==> config.mk <==
export PLATFORM = ihp-sg13g2
export DESIGN_NAME = ddr_test_gen_mc
export DESIGN_NICKNAME = d
export VERILOG_FILES = /design/src/rtl/ddr_test_pkg.sv /design/src/rtl/ddr_test_pattern.sv /design/src/rtl/ddr_test_gen_mc.sv
export SDC_FILE = /design/constraint.sdc
export NUM_CORES = 1
export LEC_CHECK = 0
export ABC_AREA = 1
export BUFFER_PORTS_ARGS = -buffer_cell sg13g2_buf_2
export CORE_ASPECT_RATIO = 0.6
export CORE_MARGIN = 35
export CORE_UTILIZATION = 60
export DETAILED_ROUTE_END_ITERATION = 12
export PLACE_DENSITY = 0.89
export SYNTH_ARGS = -nofsm -noshare
export SYNTH_HDL_FRONTEND = slang
export SYNTH_SLANG_ARGS = --single-unit
==> constraint.sdc <==
create_clock -name clk -period 6.9 [get_ports clk]
set_input_delay 0.69 -clock clk [delete_from_list [all_inputs] [get_ports clk]]
set_output_delay 0.69 -clock clk [all_outputs]
set_load 0.02 [all_outputs]
==> src/rtl/ddr_test_pkg.sv <==
// Shared types and constants for the multi-channel DDR traffic generator/checker.
package ddr_test_pkg;

    typedef enum logic [2:0] {
        ST_IDLE,
        ST_WR_CMD,
        ST_WR_DATA,
        ST_RD_CMD,
        ST_RD_DATA,
        ST_CHECK,
        ST_DONE
    } state_t;

    // Galois right-shift taps for x^32 + x^22 + x^2 + x + 1
    localparam logic [31:0] LFSR_POLY     = 32'h8020_0003;
    localparam logic [31:0] LFSR_SEED_XOR = 32'hA5A5_A5A5;

    localparam logic PAT_INCR = 1'b0;
    localparam logic PAT_LFSR = 1'b1;

    function automatic logic [31:0] lfsr_next(input logic [31:0] s);
        return (s >> 1) ^ (s[0] ? LFSR_POLY : 32'h0);
    endfunction

endpackage

==> src/rtl/ddr_test_pattern.sv <==
// Beat pattern generator: seeded from a burst address, steps once per beat,
// 32-bit value replicated across the data word.
module ddr_test_pattern #(
    parameter int unsigned DATA_WIDTH = 64
) (
    input  logic                  clk,
    input  logic                  rst,
    input  logic                  load,
    input  logic                  advance,
    input  logic                  pat_sel,
    input  logic [31:0]           seed_addr,
    output logic [DATA_WIDTH-1:0] word
);
    import ddr_test_pkg::*;

    localparam int unsigned LANES      = DATA_WIDTH / 32;
    localparam logic [31:0] BEAT_BYTES = 32'(DATA_WIDTH / 8);

    logic [31:0] cur;

    always_ff @(posedge clk or posedge rst) begin
        if (rst) begin
            cur <= '0;
        end else if (load) begin
            cur <= (pat_sel == PAT_LFSR) ? (seed_addr ^ LFSR_SEED_XOR) : seed_addr;
        end else if (advance) begin
            cur <= (pat_sel == PAT_LFSR) ? lfsr_next(cur) : cur + BEAT_BYTES;
        end
    end

    assign word = {LANES{cur}};

endmodule

==> src/rtl/ddr_test_gen_mc.sv <==
// Multi-channel DDR traffic generator/checker: channels take round-robin turns
// writing one burst into their region, reading it back and comparing each beat.
//
// state    | meaning
// IDLE     | waiting for test_en; status from the last run is held
// WR_CMD   | wstart asserted until wready
// WR_DATA  | BURST_LEN write beats, no backpressure
// RD_CMD   | rstart asserted until rready
// RD_DATA  | compare returned beats, watch for read timeout
// CHECK    | count burst, advance channel/pointer, decide continue or stop
// DONE     | done asserted; waits for test_en low
module ddr_test_gen_mc #(
    parameter int unsigned DATA_WIDTH   = 64,
    parameter int unsigned ADDR_WIDTH   = 32,
    parameter int unsigned LEN_WIDTH    = 16,
    parameter int unsigned NUM_CH       = 4,
    parameter int unsigned BURST_LEN    = 16,
    parameter int unsigned REGION_BYTES = 32'h0100_0000,
    parameter logic [ADDR_WIDTH-1:0] BASE_ADDR = '0,
    parameter int unsigned TIMEOUT_CYC  = 4096,
    localparam int unsigned CH_W = (NUM_CH > 1) ? $clog2(NUM_CH) : 1
) (
    input  logic                  clk,
    input  logic                  rst,
    input  logic                  test_en,
    input  logic                  pattern_sel,
    input  logic [15:0]           num_iter,
    output logic                  wstart,
    input  logic                  wready,
    output logic [ADDR_WIDTH-1:0] waddr,
    output logic [LEN_WIDTH-1:0]  wdata_len,
    output logic                  wdata_vld,
    output logic [DATA_WIDTH-1:0] wdata,
    output logic                  rstart,
    input  logic                  rready,
    output logic [ADDR_WIDTH-1:0] raddr,
    output logic [LEN_WIDTH-1:0]  rdata_len,
    input  logic                  rdata_vld,
    input  logic [DATA_WIDTH-1:0] rdata,
    output logic                  busy,
    output logic                  done,
    output logic                  err_flag,
    output logic                  timeout,
    output logic [15:0]           err_cnt,
    output logic [31:0]           iter_cnt,
    output logic [CH_W-1:0]       err_ch
);
    import ddr_test_pkg::*;

    localparam int unsigned BURST_BYTES = BURST_LEN * DATA_WIDTH / 8;
    localparam int unsigned PTRS        = REGION_BYTES / BURST_BYTES;
    localparam int unsigned PTR_W       = (PTRS > 1) ? $clog2(PTRS) : 1;
    localparam int unsigned BEAT_W      = (BURST_LEN > 1) ? $clog2(BURST_LEN) : 1;
    localparam int unsigned TMO_W       = $clog2(TIMEOUT_CYC + 1);

    state_t                state;
    logic                  pat_q;
    logic [15:0]           num_iter_q;
    logic [CH_W-1:0]       ch;
    logic [PTR_W-1:0]      ptr;
    logic [ADDR_WIDTH-1:0] addr_q;
    logic [BEAT_W-1:0]     beat_cnt;
    logic [TMO_W-1:0]      tmo_cnt;

    logic                  wr_load;
    logic                  wr_adv;
    logic                  rd_load;
    logic                  rd_adv;
    logic [DATA_WIDTH-1:0] exp_word;
    logic                  err_event;
    logic                  last_iter;
    logic [CH_W-1:0]       ch_nxt;
    logic [PTR_W-1:0]      ptr_nxt;

    function automatic logic [ADDR_WIDTH-1:0] burst_addr(input logic [CH_W-1:0]  c,
                                                         input logic [PTR_W-1:0] p);
        logic [63:0] a;
        a = 64'(BASE_ADDR) + 64'(c) * 64'(REGION_BYTES) + 64'(p) * 64'(BURST_BYTES);
        return a[ADDR_WIDTH-1:0];
    endfunction

    assign wr_load   = (state == ST_WR_CMD) && wready;
    assign wr_adv    = (state == ST_WR_DATA);
    assign rd_load   = (state == ST_RD_CMD) && rready;
    assign rd_adv    = (state == ST_RD_DATA) && rdata_vld;
    // Any beat outside RD_DATA is unexpected and counts as a miscompare.
    assign err_event = rdata_vld && ((state != ST_RD_DATA) || (rdata != exp_word));
    assign last_iter = (num_iter_q != 16'd0) && ((iter_cnt + 32'd1) == {16'd0, num_iter_q});

    always_comb begin
        ch_nxt  = ch + CH_W'(1);
        ptr_nxt = ptr;
        if (ch == CH_W'(NUM_CH - 1)) begin
            ch_nxt  = '0;
            ptr_nxt = (ptr == PTR_W'(PTRS - 1)) ? '0 : ptr + PTR_W'(1);
        end
    end

    ddr_test_pattern #(.DATA_WIDTH(DATA_WIDTH)) u_wr_pat (
        .clk       (clk),
        .rst       (rst),
        .load      (wr_load),
        .advance   (wr_adv),
        .pat_sel   (pat_q),
        .seed_addr (32'(addr_q)),
        .word      (wdata)
    );

    ddr_test_pattern #(.DATA_WIDTH(DATA_WIDTH)) u_rd_pat (
        .clk       (clk),
        .rst       (rst),
        .load      (rd_load),
        .advance   (rd_adv),
        .pat_sel   (pat_q),
        .seed_addr (32'(addr_q)),
        .word      (exp_word)
    );

    assign waddr     = addr_q;
    assign raddr     = addr_q;
    assign wdata_len = LEN_WIDTH'(BURST_BYTES);
    assign rdata_len = LEN_WIDTH'(BURST_BYTES);

    always_ff @(posedge clk or posedge rst) begin
        if (rst) begin
            state      <= ST_IDLE;
            pat_q      <= PAT_INCR;
            num_iter_q <= '0;
            ch         <= '0;
            ptr        <= '0;
            addr_q     <= '0;
            beat_cnt   <= '0;
            tmo_cnt    <= '0;
            wstart     <= 1'b0;
            wdata_vld  <= 1'b0;
            rstart     <= 1'b0;
            busy       <= 1'b0;
            done       <= 1'b0;
            err_flag   <= 1'b0;
            timeout    <= 1'b0;
            err_cnt    <= '0;
            iter_cnt   <= '0;
            err_ch     <= '0;
        end else begin
            if (err_event) begin
                if (err_cnt != 16'hFFFF) err_cnt <= err_cnt + 16'd1;
                err_flag <= 1'b1;
                if (!err_flag) err_ch <= ch;
            end

            case (state)
                ST_IDLE: begin
                    if (test_en) begin
                        pat_q      <= pattern_sel;
                        num_iter_q <= num_iter;
                        ch         <= '0;
                        ptr        <= '0;
                        addr_q     <= BASE_ADDR;
                        done       <= 1'b0;
                        err_flag   <= 1'b0;
                        timeout    <= 1'b0;
                        err_cnt    <= '0;
                        iter_cnt   <= '0;
                        err_ch     <= '0;
                        busy       <= 1'b1;
                        wstart     <= 1'b1;
                        state      <= ST_WR_CMD;
                    end
                end
                ST_WR_CMD: begin
                    if (wready) begin
                        wstart    <= 1'b0;
                        wdata_vld <= 1'b1;
                        beat_cnt  <= BEAT_W'(BURST_LEN - 1);
                        state     <= ST_WR_DATA;
                    end
                end
                ST_WR_DATA: begin
                    if (beat_cnt == '0) begin
                        wdata_vld <= 1'b0;
                        rstart    <= 1'b1;
                        state     <= ST_RD_CMD;
                    end else begin
                        beat_cnt <= beat_cnt - BEAT_W'(1);
                    end
                end
                ST_RD_CMD: begin
                    if (rready) begin
                        rstart   <= 1'b0;
                        beat_cnt <= BEAT_W'(BURST_LEN - 1);
                        tmo_cnt  <= TMO_W'(TIMEOUT_CYC - 1);
                        state    <= ST_RD_DATA;
                    end
                end
                ST_RD_DATA: begin
                    if (rdata_vld) begin
                        tmo_cnt <= TMO_W'(TIMEOUT_CYC - 1);
                        if (beat_cnt == '0) state <= ST_CHECK;
                        else beat_cnt <= beat_cnt - BEAT_W'(1);
                    end else if (tmo_cnt == '0) begin
                        timeout <= 1'b1;
                        done    <= 1'b1;
                        busy    <= 1'b0;
                        state   <= ST_DONE;
                    end else begin
                        tmo_cnt <= tmo_cnt - TMO_W'(1);
                    end
                end
                ST_CHECK: begin
                    iter_cnt <= iter_cnt + 32'd1;
                    ch       <= ch_nxt;
                    ptr      <= ptr_nxt;
                    addr_q   <= burst_addr(ch_nxt, ptr_nxt);
                    if (last_iter || !test_en) begin
                        done  <= 1'b1;
                        busy  <= 1'b0;
                        state <= ST_DONE;
                    end else begin
                        wstart <= 1'b1;
                        state  <= ST_WR_CMD;
                    end
                end
                ST_DONE: begin
                    if (!test_en) state <= ST_IDLE;
                end
                default: state <= ST_IDLE;
            endcase
        end
    end

endmodule
==> impl_metrics.yaml, run 1 <==
drt:
  wl_per_cell_um: 31.7
  ant_nets: 0
  metal4_length_um: 2320
  via_count: 11100
  first_iter_violations: 693
  viasPerCell: 6.29
  wl_metal2_um: 28200
  dr_wl_metal3_um: 25200
  drt_pass1_iterations: 4
  routed_wl_um: 55900
  drc: 0
clock_network:
  clkSinkCount: 177
  cts_resized: 0
  postCtsSetupBuffers: 0
  cts-hold-fix-buffers: 0
  clk_latency_ns: 0.37
  cts-root-buf: "buf_8"
  cts_buffers: 49
  cts_buffer_depth: 3
  cts-htree-levels: 5
  clkTransAtPathRegs_ns: 0.03
  cts_tree: "built"
sta:
  min_period_ns: 3.23
  rsz0062_at_grt: "no"
  fin_crit_sh_pct: 46.8
  skew_ns: 0.0140
  fmax_mhz: 310
  finalHoldViolations: 0
  slew_headroom_pct: 79.2
  setup_violations: 0
  slew_violations: 0
  drv_fanout: 1
  worstMarginPinSlew_ns: 0.522
  tns_ns: 0
synth:
  synthCells: 1491
  ys_warn_count: 1
  synth_cell_types: 31
  avgSynthCellArea_um2: 13.5
  seq_area_frac_synth_pct: 43.1
  synth-main-ff-cell: "dfrbpq_1"
  syn_area_mm2: 0.0201
  synth_seq_cells: 177
layout:
  drive_above_1_share_pct: 18.0
  fillCellCount: 1473
  finalNetCount: 1834
  n_antenna_cell: 0
  area_growth_pct: 17.4
  design_area_mm2: 0.0236
critical_path:
  crit_type: "reg -> reg"
  critPathTopFamily: "simple AND/OR/NAND/NOR gates"
  r2r-start: "iter_cnt[0]$_DFFE_PP0P_"
  cp.buffers_inverters: 0
  cp_max_fo: 7
  r2r_cells: 19
  crit_chain: "nand3_1 > nor3_2 > nand4_1 > nor3_2 > nand4_1 > nor3_2 > nand4_1 > nor3_2 > nand4_1 > nor3_1 > nand3_1 > nand2_1 > nand2_1 > nor2b_1 > nand2_1 > nand3_1 > nand3_1 > nand2_1 > nand2_1"
  slowest_stage: "nand4_1"
  r2r_slack_ns: 3.67
  rr_endpoint: "done$_DFFE_PP0P_"
  cp-end-kind: "flip-flop"
  slowest_delay_ns: 0.31
  crit_required_ns: 7.15
  crit_path_frequent_cell: "nand2_1"
  worstPathArrival_ns: 3.48
  startpoint_type: "flip-flop"
floorplan:
  start_util_pct: 62.6
  rows: 36
  die-height_um: 212
  dieArea_mm2: 0.0649
  boundaryPins: 304
  fp.coreArea_mm2: 0.0321
  tapCellCount: 0
  die_w_um: 306
placed_design:
  gp_congestion: 0.598
  dpl_cell_area_mm2: 0.0220
  portBuffers: 245
  hpwlAfterDp_um: 45500
hold_path:
  holdPathStages: 2
  hold_path_startpoint: "tmo_cnt[12]$_DFFE_PP0P_"
  hold_class: "reg -> reg"
  hold-path-endpoint: "tmo_cnt[12]$_DFFE_PP0P_"
flow_run:
  maxCapViolCount: 0
pwr:
  peakVddDrop_uv: 6480
  power_density_mw_per_mm2: 219
  power_w: 0.00516
  leakage_nw: 684
grt:
  globalRouteOverflowTotal: 0
  grt_use_total_pct: 10.7
  antenna_found_initial: 0
  grt_pass1_vias: 10600
  grt_first_pass_wirelength_um: 80900
  grt_max_degree: 17
status:
  failed_checks: "fanout limit"
  status: "complete, but fails checks"
==> stage by stage <==
| step | instances | utilization (%) | setup slack [ns] | hold WS [ns] |
|---|---|---|---|---|
| floorplan | 1547 | - | 3.00 | 0.246 |
| global placement | 1696 | 68.6 | 4.07 | 0.259 |
| detailed placement | 1696 | 68.6 | 3.80 | 0.275 |
| CTS | 1760 | 73.5 | 3.78 | 0.296 |
| global route | 1760 | 73.5 | 3.40 | 0.313 |
| finish | 1760 | 73.5 | 3.67 | 0.289 |
==> power breakdown <==
part	internal [W]	switching, W	total (W)
Sequential	0.00194	0.000362	0.00231
Clock	0.000694	0.000347	0.00104
Combinational	0.000661	0.00115	0.00182
==> tightest hold or removal path: cells and delay by family, from the launching register on <==
kind                   cells  cell delay (ns)
AOI/OAI and AO/OA          1             0.03
buffers and inverters      1             0.03
DFF                        1             0.19
==> cell usage in the layout, fill, tap and decap left out <==
master    instances
buf_2           245
inv_1           224
dfrbpq_1        177
nand2_1         167
nor2_1          128
o21ai_1         126
nand3_1          86
buf_1            85
a21oi_1          82
a22oi_1          71
xnor2_1          69
tielo            56
xor2_1           38
buf_8            33
nand4_1          25
a221oi_1         23
nor3_1           22
nand2b_1         17
buf_16           16
nor4_1           15
mux2_1           11
nor2b_1           8
nor3_2            7
nor2_2            7
a21o_1            6
nand2_2           5
nand3b_1          3
nand2b_2          3
tiehi             2
and4_1            1
inv_2             1
and2_1            1
==> cells by family after synthesis <==
kind of cell    Yosys count  synth area share (%)
simple gates            495                  20.5
buf+inv                 391                  12.3
compound gates          308                  15.2
flops                   177                  43.1
xor+xnor                107                  7.72
mux                      11                 0.992
other cells               2                0.0722
==> Yosys cell counts (all sizes together), types with 6 or more instances <==
master  number  area, um2
nor4        15        163
mux2        11        200
inv        210       1140
a21o         6       76.2
nor2b        8       72.6
a21oi       82        744
nor2       135       1010
xnor2       69       1000
xor2        38        552
nand2b      20        198
nand3       86        780
dfrbpq     177       8670
a22oi       71        770
nor3        29        314
a221oi      23        334
nand2      172       1270
o21ai      126       1140
nand4       25        272
buf        181       1330
==> layer usage <==
metal | global-route usage (%) | part of all wire [%]
Metal2 | 26.0 | 51
Metal3 | 17.6 | 45
Metal4 | 0.0712 | 4.1
Metal5 | 0 | 0.24
==> flip-flops by register name (all words and copies together), names as in the netlist, 2 cells and up <==
signal / count
iter_cnt: 32
u_rd_pat.cur: 32
u_wr_pat.cur: 32
err_cnt: 16
num_iter_q: 16
ptr: 16
tmo_cnt: 13
beat_cnt: 4
state: 3
ch: 2
err_ch: 2
==> cell type report <==
type	count	area, um2	area share (%)
inverter	210	1140	4.85
multi-input combinational	921	8960	37.9
clock buffer	49	1500	6.37
sequential	177	8670	36.7
timing repair buffer	330	2840	12.0
tie	58	421	1.78
clock inverter	15	81.6	0.346
==> worst max-delay path by stage <==
| stage | start | to | slack (ns) | cells past startpoint |
|---|---|---|---|---|
| floorplan | rst | beat_cnt[0]$_DFFE_PP0P_ | 3.00 | 1 |
| global route | ptr[0]$_DFFE_PP0P_ | raddr[23]$_DFFE_PP0P_ | 3.40 | 31 |
| detailed placement | iter_cnt[0]$_DFFE_PP0P_ | done$_DFFE_PP0P_ | 3.80 | 19 |
| finish | iter_cnt[0]$_DFFE_PP0P_ | done$_DFFE_PP0P_ | 3.67 | 19 |
| global placement | u_wr_pat.cur[3]$_DFFE_PP0P_ | u_wr_pat.cur[31]$_DFFE_PP0P_ | 4.07 | 25 |
| CTS | ptr[0]$_DFFE_PP0P_ | raddr[23]$_DFFE_PP0P_ | 3.78 | 31 |
Note: power is estimated with default switching activity, not from simulation.
==> run 2, diff against run 1 <==
--- a/config.mk
+++ b/config.mk
@@ -5,13 +5,13 @@
 export SDC_FILE = /design/constraint.sdc
 export NUM_CORES = 1
 export LEC_CHECK = 0
-export ABC_AREA = 1
+export ABC_AREA = 0
 export BUFFER_PORTS_ARGS = -buffer_cell sg13g2_buf_2
 export CORE_ASPECT_RATIO = 0.6
 export CORE_MARGIN = 35
-export CORE_UTILIZATION = 60
+export CORE_UTILIZATION = 51
 export DETAILED_ROUTE_END_ITERATION = 12
-export PLACE_DENSITY = 0.89
+export PLACE_DENSITY = 0.79
 export SYNTH_ARGS = -nofsm -noshare
 export SYNTH_HDL_FRONTEND = slang
 export SYNTH_SLANG_ARGS = --single-unit
==> constraint.sdc (replaced) <==
create_clock -name clk -period 2.7 [get_ports clk]
set_input_delay 0.27 -clock clk [delete_from_list [all_inputs] [get_ports clk]]
set_output_delay 0.27 -clock clk [all_outputs]
set_load 0.02 [all_outputs]
==> impl_metrics.yaml, run 2 <==
clock_network:
  cts_tree: "built"
  cts-hold-fix-buffers: 0
  cts-htree-levels: 5
  cts-root-buf: "buf_8"
  clkSinkCount: 177
  cts_buffer_depth: 3
  cts_buffers: 49
  clkTransAtPathRegs_ns: 0.03
  postCtsSetupBuffers: 0
  clk_latency_ns: 0.37
  cts_resized: 0
synth:
  synth.mux.area_fraction_pct: 2.29
  yosys-top-cells-area: "dfrbpq_1, o21ai_1, buf_1"
  synth_seq_cells: 177
  synth_top_cells_by_count: "buf_1, o21ai_1, dfrbpq_1"
  seq_area_frac_synth_pct: 39.1
  synthXorXnorAreaFrac_pct: 3.47
  syn_area_mm2: 0.0222
  synthCells: 1634
  yosysMostFrequentCell: "buf_1"
  synth_area_leader_cell: "dfrbpq_1"
  synth_compound_area_share_pct: 20.3
  synth_cell_types: 37
  synth_top_area_share_pct: 39.1
  ys_warn_count: 1
  synth_comb_area_leader: "simple AND/OR/NAND/NOR gates"
  synth-main-ff-cell: "dfrbpq_1"
  synth_simple_gate_area_share_pct: 23.3
  avgSynthCellArea_um2: 13.6
layout:
  finalNetCount: 1928
  layout_common_cells: "buf_2, o21ai_1, dfrbpq_1, buf_1, a21oi_1"
  utilization_pct: 60.5
  design_area_mm2: 0.0252
  fillCellCount: 2236
  top_regs: "iter_cnt (32), u_rd_pat.cur (32), u_wr_pat.cur (32)"
  area_growth_pct: 13.6
  drive_above_1_share_pct: 16.6
  n_antenna_cell: 0
  mostFrequentLayoutCell: "buf_2"
drt:
  wl_per_cell_um: 33.8
  drt_pass1_iterations: 5
  viasPerCell: 6.63
  drc: 0
  via_count: 12300
  first_iter_violations: 884
  ant_nets: 0
  routed_wl_um: 62700
critical_path:
  critPathTopFamily: "simple AND/OR/NAND/NOR gates"
  worstPathArrival_ns: 2.50
  slowest_delay_ns: 0.32
  r2r-start: "iter_cnt[2]$_DFFE_PP0P_"
  cp-end-kind: "flip-flop"
  startpoint_type: "flip-flop"
  rr_endpoint: "busy$_DFFE_PP0P_"
  r2r_slack_ns: 0.46
  crit_path_frequent_cell: "o21ai_1"
  cp_max_fo: 8
  r2r_cells: 9
  crit_required_ns: 2.95
  cp.buffers_inverters: 1
  cp.depth: 9
  crit_type: "reg -> reg"
  slowest_stage: "or4_1"
  crit_chain: "nand4_1 > or4_1 > buf_1 > nor3_2 > and4_2 > o21ai_1 > nor4_2 > o21ai_1 > a21o_1"
pwr:
  peakVddDrop_uv: 12300
  leakage_nw: 1170
  power_density_mw_per_mm2: 465
sta:
  drv_fanout: 1
  fin_ws_ns: 0.456
  rsz0062_at_grt: "no"
  slew_headroom_pct: 82.7
  fmax_mhz: 446
  slew_violations: 0
  fin_crit_sh_pct: 83.1
  skew_ns: 0.00729
  worstMarginPinSlew_ns: 0.434
  tns_ns: 0
  setup_violations: 0
  fin_hold_ws_ns: 0.0660
  min_period_ns: 2.24
  finalHoldViolations: 0
hold_path:
  hold_path_startpoint: "num_iter[8]"
  hold-path-endpoint: "num_iter_q[8]$_DFFE_PP0P_"
  hold_class: "in -> reg"
  holdPathStages: 3
grt:
  grt_max_degree: 17
  globalRouteOverflowTotal: 0
  grt_first_pass_wirelength_um: 90700
  grt_use_total_pct: 9.87
  grt_pass1_vias: 11900
  antenna_found_initial: 0
placed_design:
  portBuffers: 245
  gp_congestion: 0.587
  dpl_cell_area_mm2: 0.0236
  dpl_worst_slack_ns: 0.495
  hpwlAfterDp_um: 50700
status:
  status: "complete, but fails checks"
  failed_checks: "fanout limit"
floorplan:
  fp.coreArea_mm2: 0.0417
  rows: 41
  die_w_um: 339
  tapCellCount: 0
  dieArea_mm2: 0.0785
  die-height_um: 232
  start_util_pct: 53.2
  boundaryPins: 304
flow_run:
  maxCapViolCount: 0
==> run 2: cell count changes in the layout (fill, tap and decap cells not counted), moves of 17 or more <==
cell     delta
a21oi_1    +41
or3_1      +21
a21o_1     +20
o21ai_1   +101
mux2_1     +17
and2_1     +32
nand2_1    -54
nor3_1     +30
buf_1      +56
xnor2_1    -47
inv_1     -148
==> run 2: worst register-to-register path: stages, from the launching register on <==
cell and delay (ns):
dfrbpq_1 0.26, nand4_1 0.18, or4_1 0.32, buf_1 0.15, nor3_2 0.23, and4_2 0.26, o21ai_1 0.10, nor4_2 0.32
o21ai_1 0.16, a21o_1 0.14
==> run 2: metal layers <==
metal | vias up | global-route usage (%) | wire length (um)
Metal5 | - | 0.0385 | 168
Metal4 | 14 | 0.0476 | 2310
Metal3 | 526 | 17.3 | 29900
Metal2 | 5692 | 22.6 | 30300
Metal1 | 6052 | - | -
==> run 2: area by class of cell <==
type	count	area, um2	share of cell area, %
multi-input combinational	1106	10900	43.4
sequential	177	8670	34.4
timing repair buffer	387	3260	12.9
clock buffer	49	1500	5.97
tie	58	421	1.67
inverter	62	339	1.35
clock inverter	15	81.6	0.324
==> run 2: worst max-delay path by stage <==
stage | from | slack (ns) | to
finish | iter_cnt[2]$_DFFE_PP0P_ | 0.46 | busy$_DFFE_PP0P_
global route | iter_cnt[2]$_DFFE_PP0P_ | 0.32 | busy$_DFFE_PP0P_
CTS | iter_cnt[2]$_DFFE_PP0P_ | 0.49 | busy$_DFFE_PP0P_
detailed placement | iter_cnt[2]$_DFFE_PP0P_ | 0.50 | busy$_DFFE_PP0P_
global placement | iter_cnt[2]$_DFFE_PP0P_ | 0.59 | busy$_DFFE_PP0P_
floorplan | rst | 0.69 | beat_cnt[0]$_DFFE_PP0P_
==> run 2: stage by stage <==
step	instances	power, W
CTS	1854	0.0117
finish	1854	0.0117
floorplan	1690	0.00775
global route	1854	0.0123
global placement	1790	0.00887
detailed placement	1790	0.00899
==> run 2: power breakdown <==
| group | internal [W] | total (W) | switching (W) |
|---|---|---|---|
| logic | 0.00142 | 0.00379 | 0.00237 |
| clock network | 0.00177 | 0.00265 | 0.000878 |
| registers | 0.00454 | 0.00528 | 0.000744 |
| total | 0.00773 | 0.0117 | 0.00400 |
==> run 2: logic make-up after synthesis <==
group           count (synthesis)
compound gates                458
xor+xnor                       53
buf+inv                       349
flops                         177
mux                            28
other cells                     2
simple gates                  567
==> run 3, diff against run 2 <==
--- a/config.mk
+++ b/config.mk
@@ -9,9 +9,9 @@
 export BUFFER_PORTS_ARGS = -buffer_cell sg13g2_buf_2
 export CORE_ASPECT_RATIO = 0.6
 export CORE_MARGIN = 35
-export CORE_UTILIZATION = 51
+export CORE_UTILIZATION = 56
 export DETAILED_ROUTE_END_ITERATION = 12
-export PLACE_DENSITY = 0.79
+export PLACE_DENSITY = 0.82
 export SYNTH_ARGS = -nofsm -noshare
 export SYNTH_HDL_FRONTEND = slang
 export SYNTH_SLANG_ARGS = --single-unit
==> constraint.sdc (replaced) <==
create_clock -name clk -period 2.15 [get_ports clk]
set_input_delay 0.215 -clock clk [delete_from_list [all_inputs] [get_ports clk]]
set_output_delay 0.215 -clock clk [all_outputs]
set_load 0.02 [all_outputs]
==> impl_metrics.yaml, run 3 (synthesis results as in run 2) <==
status:
  status: "complete, but fails checks"
  failed_checks: "fanout limit"
floorplan:
  boundaryPins: 304
  tapCellCount: 0
  die-height_um: 224
  fp.coreArea_mm2: 0.0388
  dieArea_mm2: 0.0733
  start_util_pct: 57.1
  die_w_um: 327
  rows: 40
layout:
  mostFrequentLayoutCell: "buf_2"
  finalNetCount: 1973
  n_antenna_cell: 0
  layout_common_cells: "buf_2, o21ai_1, dfrbpq_1, buf_1, a21oi_1"
  drive_above_1_share_pct: 16.6
  fillCellCount: 2003
  area_growth_pct: 15.7
  top_regs: "iter_cnt (32), u_rd_pat.cur (32), u_wr_pat.cur (32)"
critical_path:
  crit_required_ns: 2.41
  r2r_slack_ns: 0.09
  critPathTopFamily: "simple AND/OR/NAND/NOR gates"
  cp_max_fo: 6
  slowest_stage: "or4_1"
  slowest_delay_ns: 0.32
  worstPathArrival_ns: 2.32
  startpoint_type: "flip-flop"
  crit_chain: "nand4_1 > or4_1 > nor4_2 > a21oi_1 > or4_1 > nor4_2 > o21ai_1 > a21o_1"
  cp.buffers_inverters: 0
  crit_type: "reg -> reg"
  cp-end-kind: "flip-flop"
placed_design:
  dpl_worst_slack_ns: 0.109
  portBuffers: 245
  gp_congestion: 0.588
  hpwlAfterDp_um: 51600
grt:
  antenna_found_initial: 0
  grt_max_degree: 17
  globalRouteOverflowTotal: 0
  grt_use_total_pct: 10.8
  grt_pass1_vias: 12300
  grt_first_pass_wirelength_um: 92200
flow_run:
  maxCapViolCount: 0
drt:
  viasPerCell: 6.63
  drc: 0
  ant_nets: 0
  drt_pass1_iterations: 5
  routed_wl_um: 63200
  first_iter_violations: 953
  wl_per_cell_um: 33.3
  via_count: 12600
sta:
  fmax_mhz: 486
  slew_headroom_pct: 79.9
  rsz0062_at_grt: "no"
  worstMarginPinSlew_ns: 0.503
  skew_ns: 0.00712
  fin_crit_sh_pct: 95.7
  min_period_ns: 2.06
  finalHoldViolations: 0
  slew_violations: 0
  tns_ns: 0
  drv_fanout: 1
  fin_ws_ns: 0.0920
  fin_hold_ws_ns: 0.0337
  setup_violations: 0
clock_network:
  cts_buffer_depth: 3
  cts_tree: "built"
  cts-root-buf: "buf_8"
  clkSinkCount: 177
  cts_buffers: 49
  cts_resized: 0
  clk_latency_ns: 0.38
  cts-htree-levels: 5
  clkTransAtPathRegs_ns: 0.03
pwr:
  pwr-share-seq_pct: 44.5
  p_comb_share_pct: 33.0
  peakVddDrop_uv: 10700
  clkPwrFrac_pct: 22.5
  p_switching_w: 0.00508
  leakage_nw: 973
  p_sw_share_pct: 34.2
  power_density_mw_per_mm2: 579
  internal-power_w: 0.00976
hold_path:
  hold_class: "in -> reg"
## run 3: through the flow
stage,cells,utilization [%],area (um2),total power (W)
finish,1899,66.1,25600,0.0148
global route,1899,66.1,25600,0.0155
CTS,1892,65.8,25500,0.0147
detailed placement,1823,61.5,23900,0.0114
global placement,1823,61.5,23900,0.0112
floorplan,1690,-,22600,0.00973
## run 3: worst paths after layout
kind,startpoint,end,cells past startpoint
worst max-delay path,iter_cnt[7]$_DFFE_PP0P_,busy$_DFFE_PP0P_,8
worst min-delay path,num_iter[2],num_iter_q[2]$_DFFE_PP0P_,2
worst max register to register,iter_cnt[7]$_DFFE_PP0P_,busy$_DFFE_PP0P_,8
worst min register to register,tmo_cnt[12]$_DFFE_PP0P_,tmo_cnt[12]$_DFFE_PP0P_,2
max in group asynchronous,rst,beat_cnt[3]$_DFFE_PP0P_,5
min in group asynchronous,rst,iter_cnt[6]$_DFFE_PP0P_,3
## run 3: worst reg2reg max path, delay by kind of cell (launching register included)
family          cells  stage delay, ns
flops               1            0.24
simple gates        5            1.34
compound gates      3            0.37
## run 3: routing by layer
layer	vias up	wire length (um)	GRT usage (%)
Metal1	6147	-	-
Metal2	5821	29800	24.5
Metal3	573	29900	18.7
Metal4	40	3200	0.296
Metal5	-	314	0.0740
## run 3: power by group through the flow
stage / clock network [W] / registers (W) / logic, W
finish: 0.00333 / 0.00661 / 0.00490
global route: 0.00348 / 0.00671 / 0.00532
CTS: 0.00333 / 0.00658 / 0.00480
detailed placement: 0 / 0.00661 / 0.00476
global placement: 0 / 0.00658 / 0.00463
floorplan: 0 / 0.00630 / 0.00343
## run 3: area by class of cell
| cell class | instances | area [um2] | share of cell area [%] |
|---|---|---|---|
| repair buffers | 432 | 3700 | 14.4 |
| inverters | 62 | 339 | 1.32 |
| multi-input cells | 1106 | 10900 | 42.6 |
| clock inverters | 15 | 81.6 | 0.318 |
| tie cells | 58 | 421 | 1.64 |
| clock buffers | 49 | 1500 | 5.86 |
| flip-flops and latches | 177 | 8670 | 33.8 |
## run 3: what timing repair did
action / in CTS / in global routing
endpoints found under the hold margin: 5 / 6
setup buffers: 0 / 1
hold buffers: 5 / 6
endpoints found under the setup margin: 0 / 5
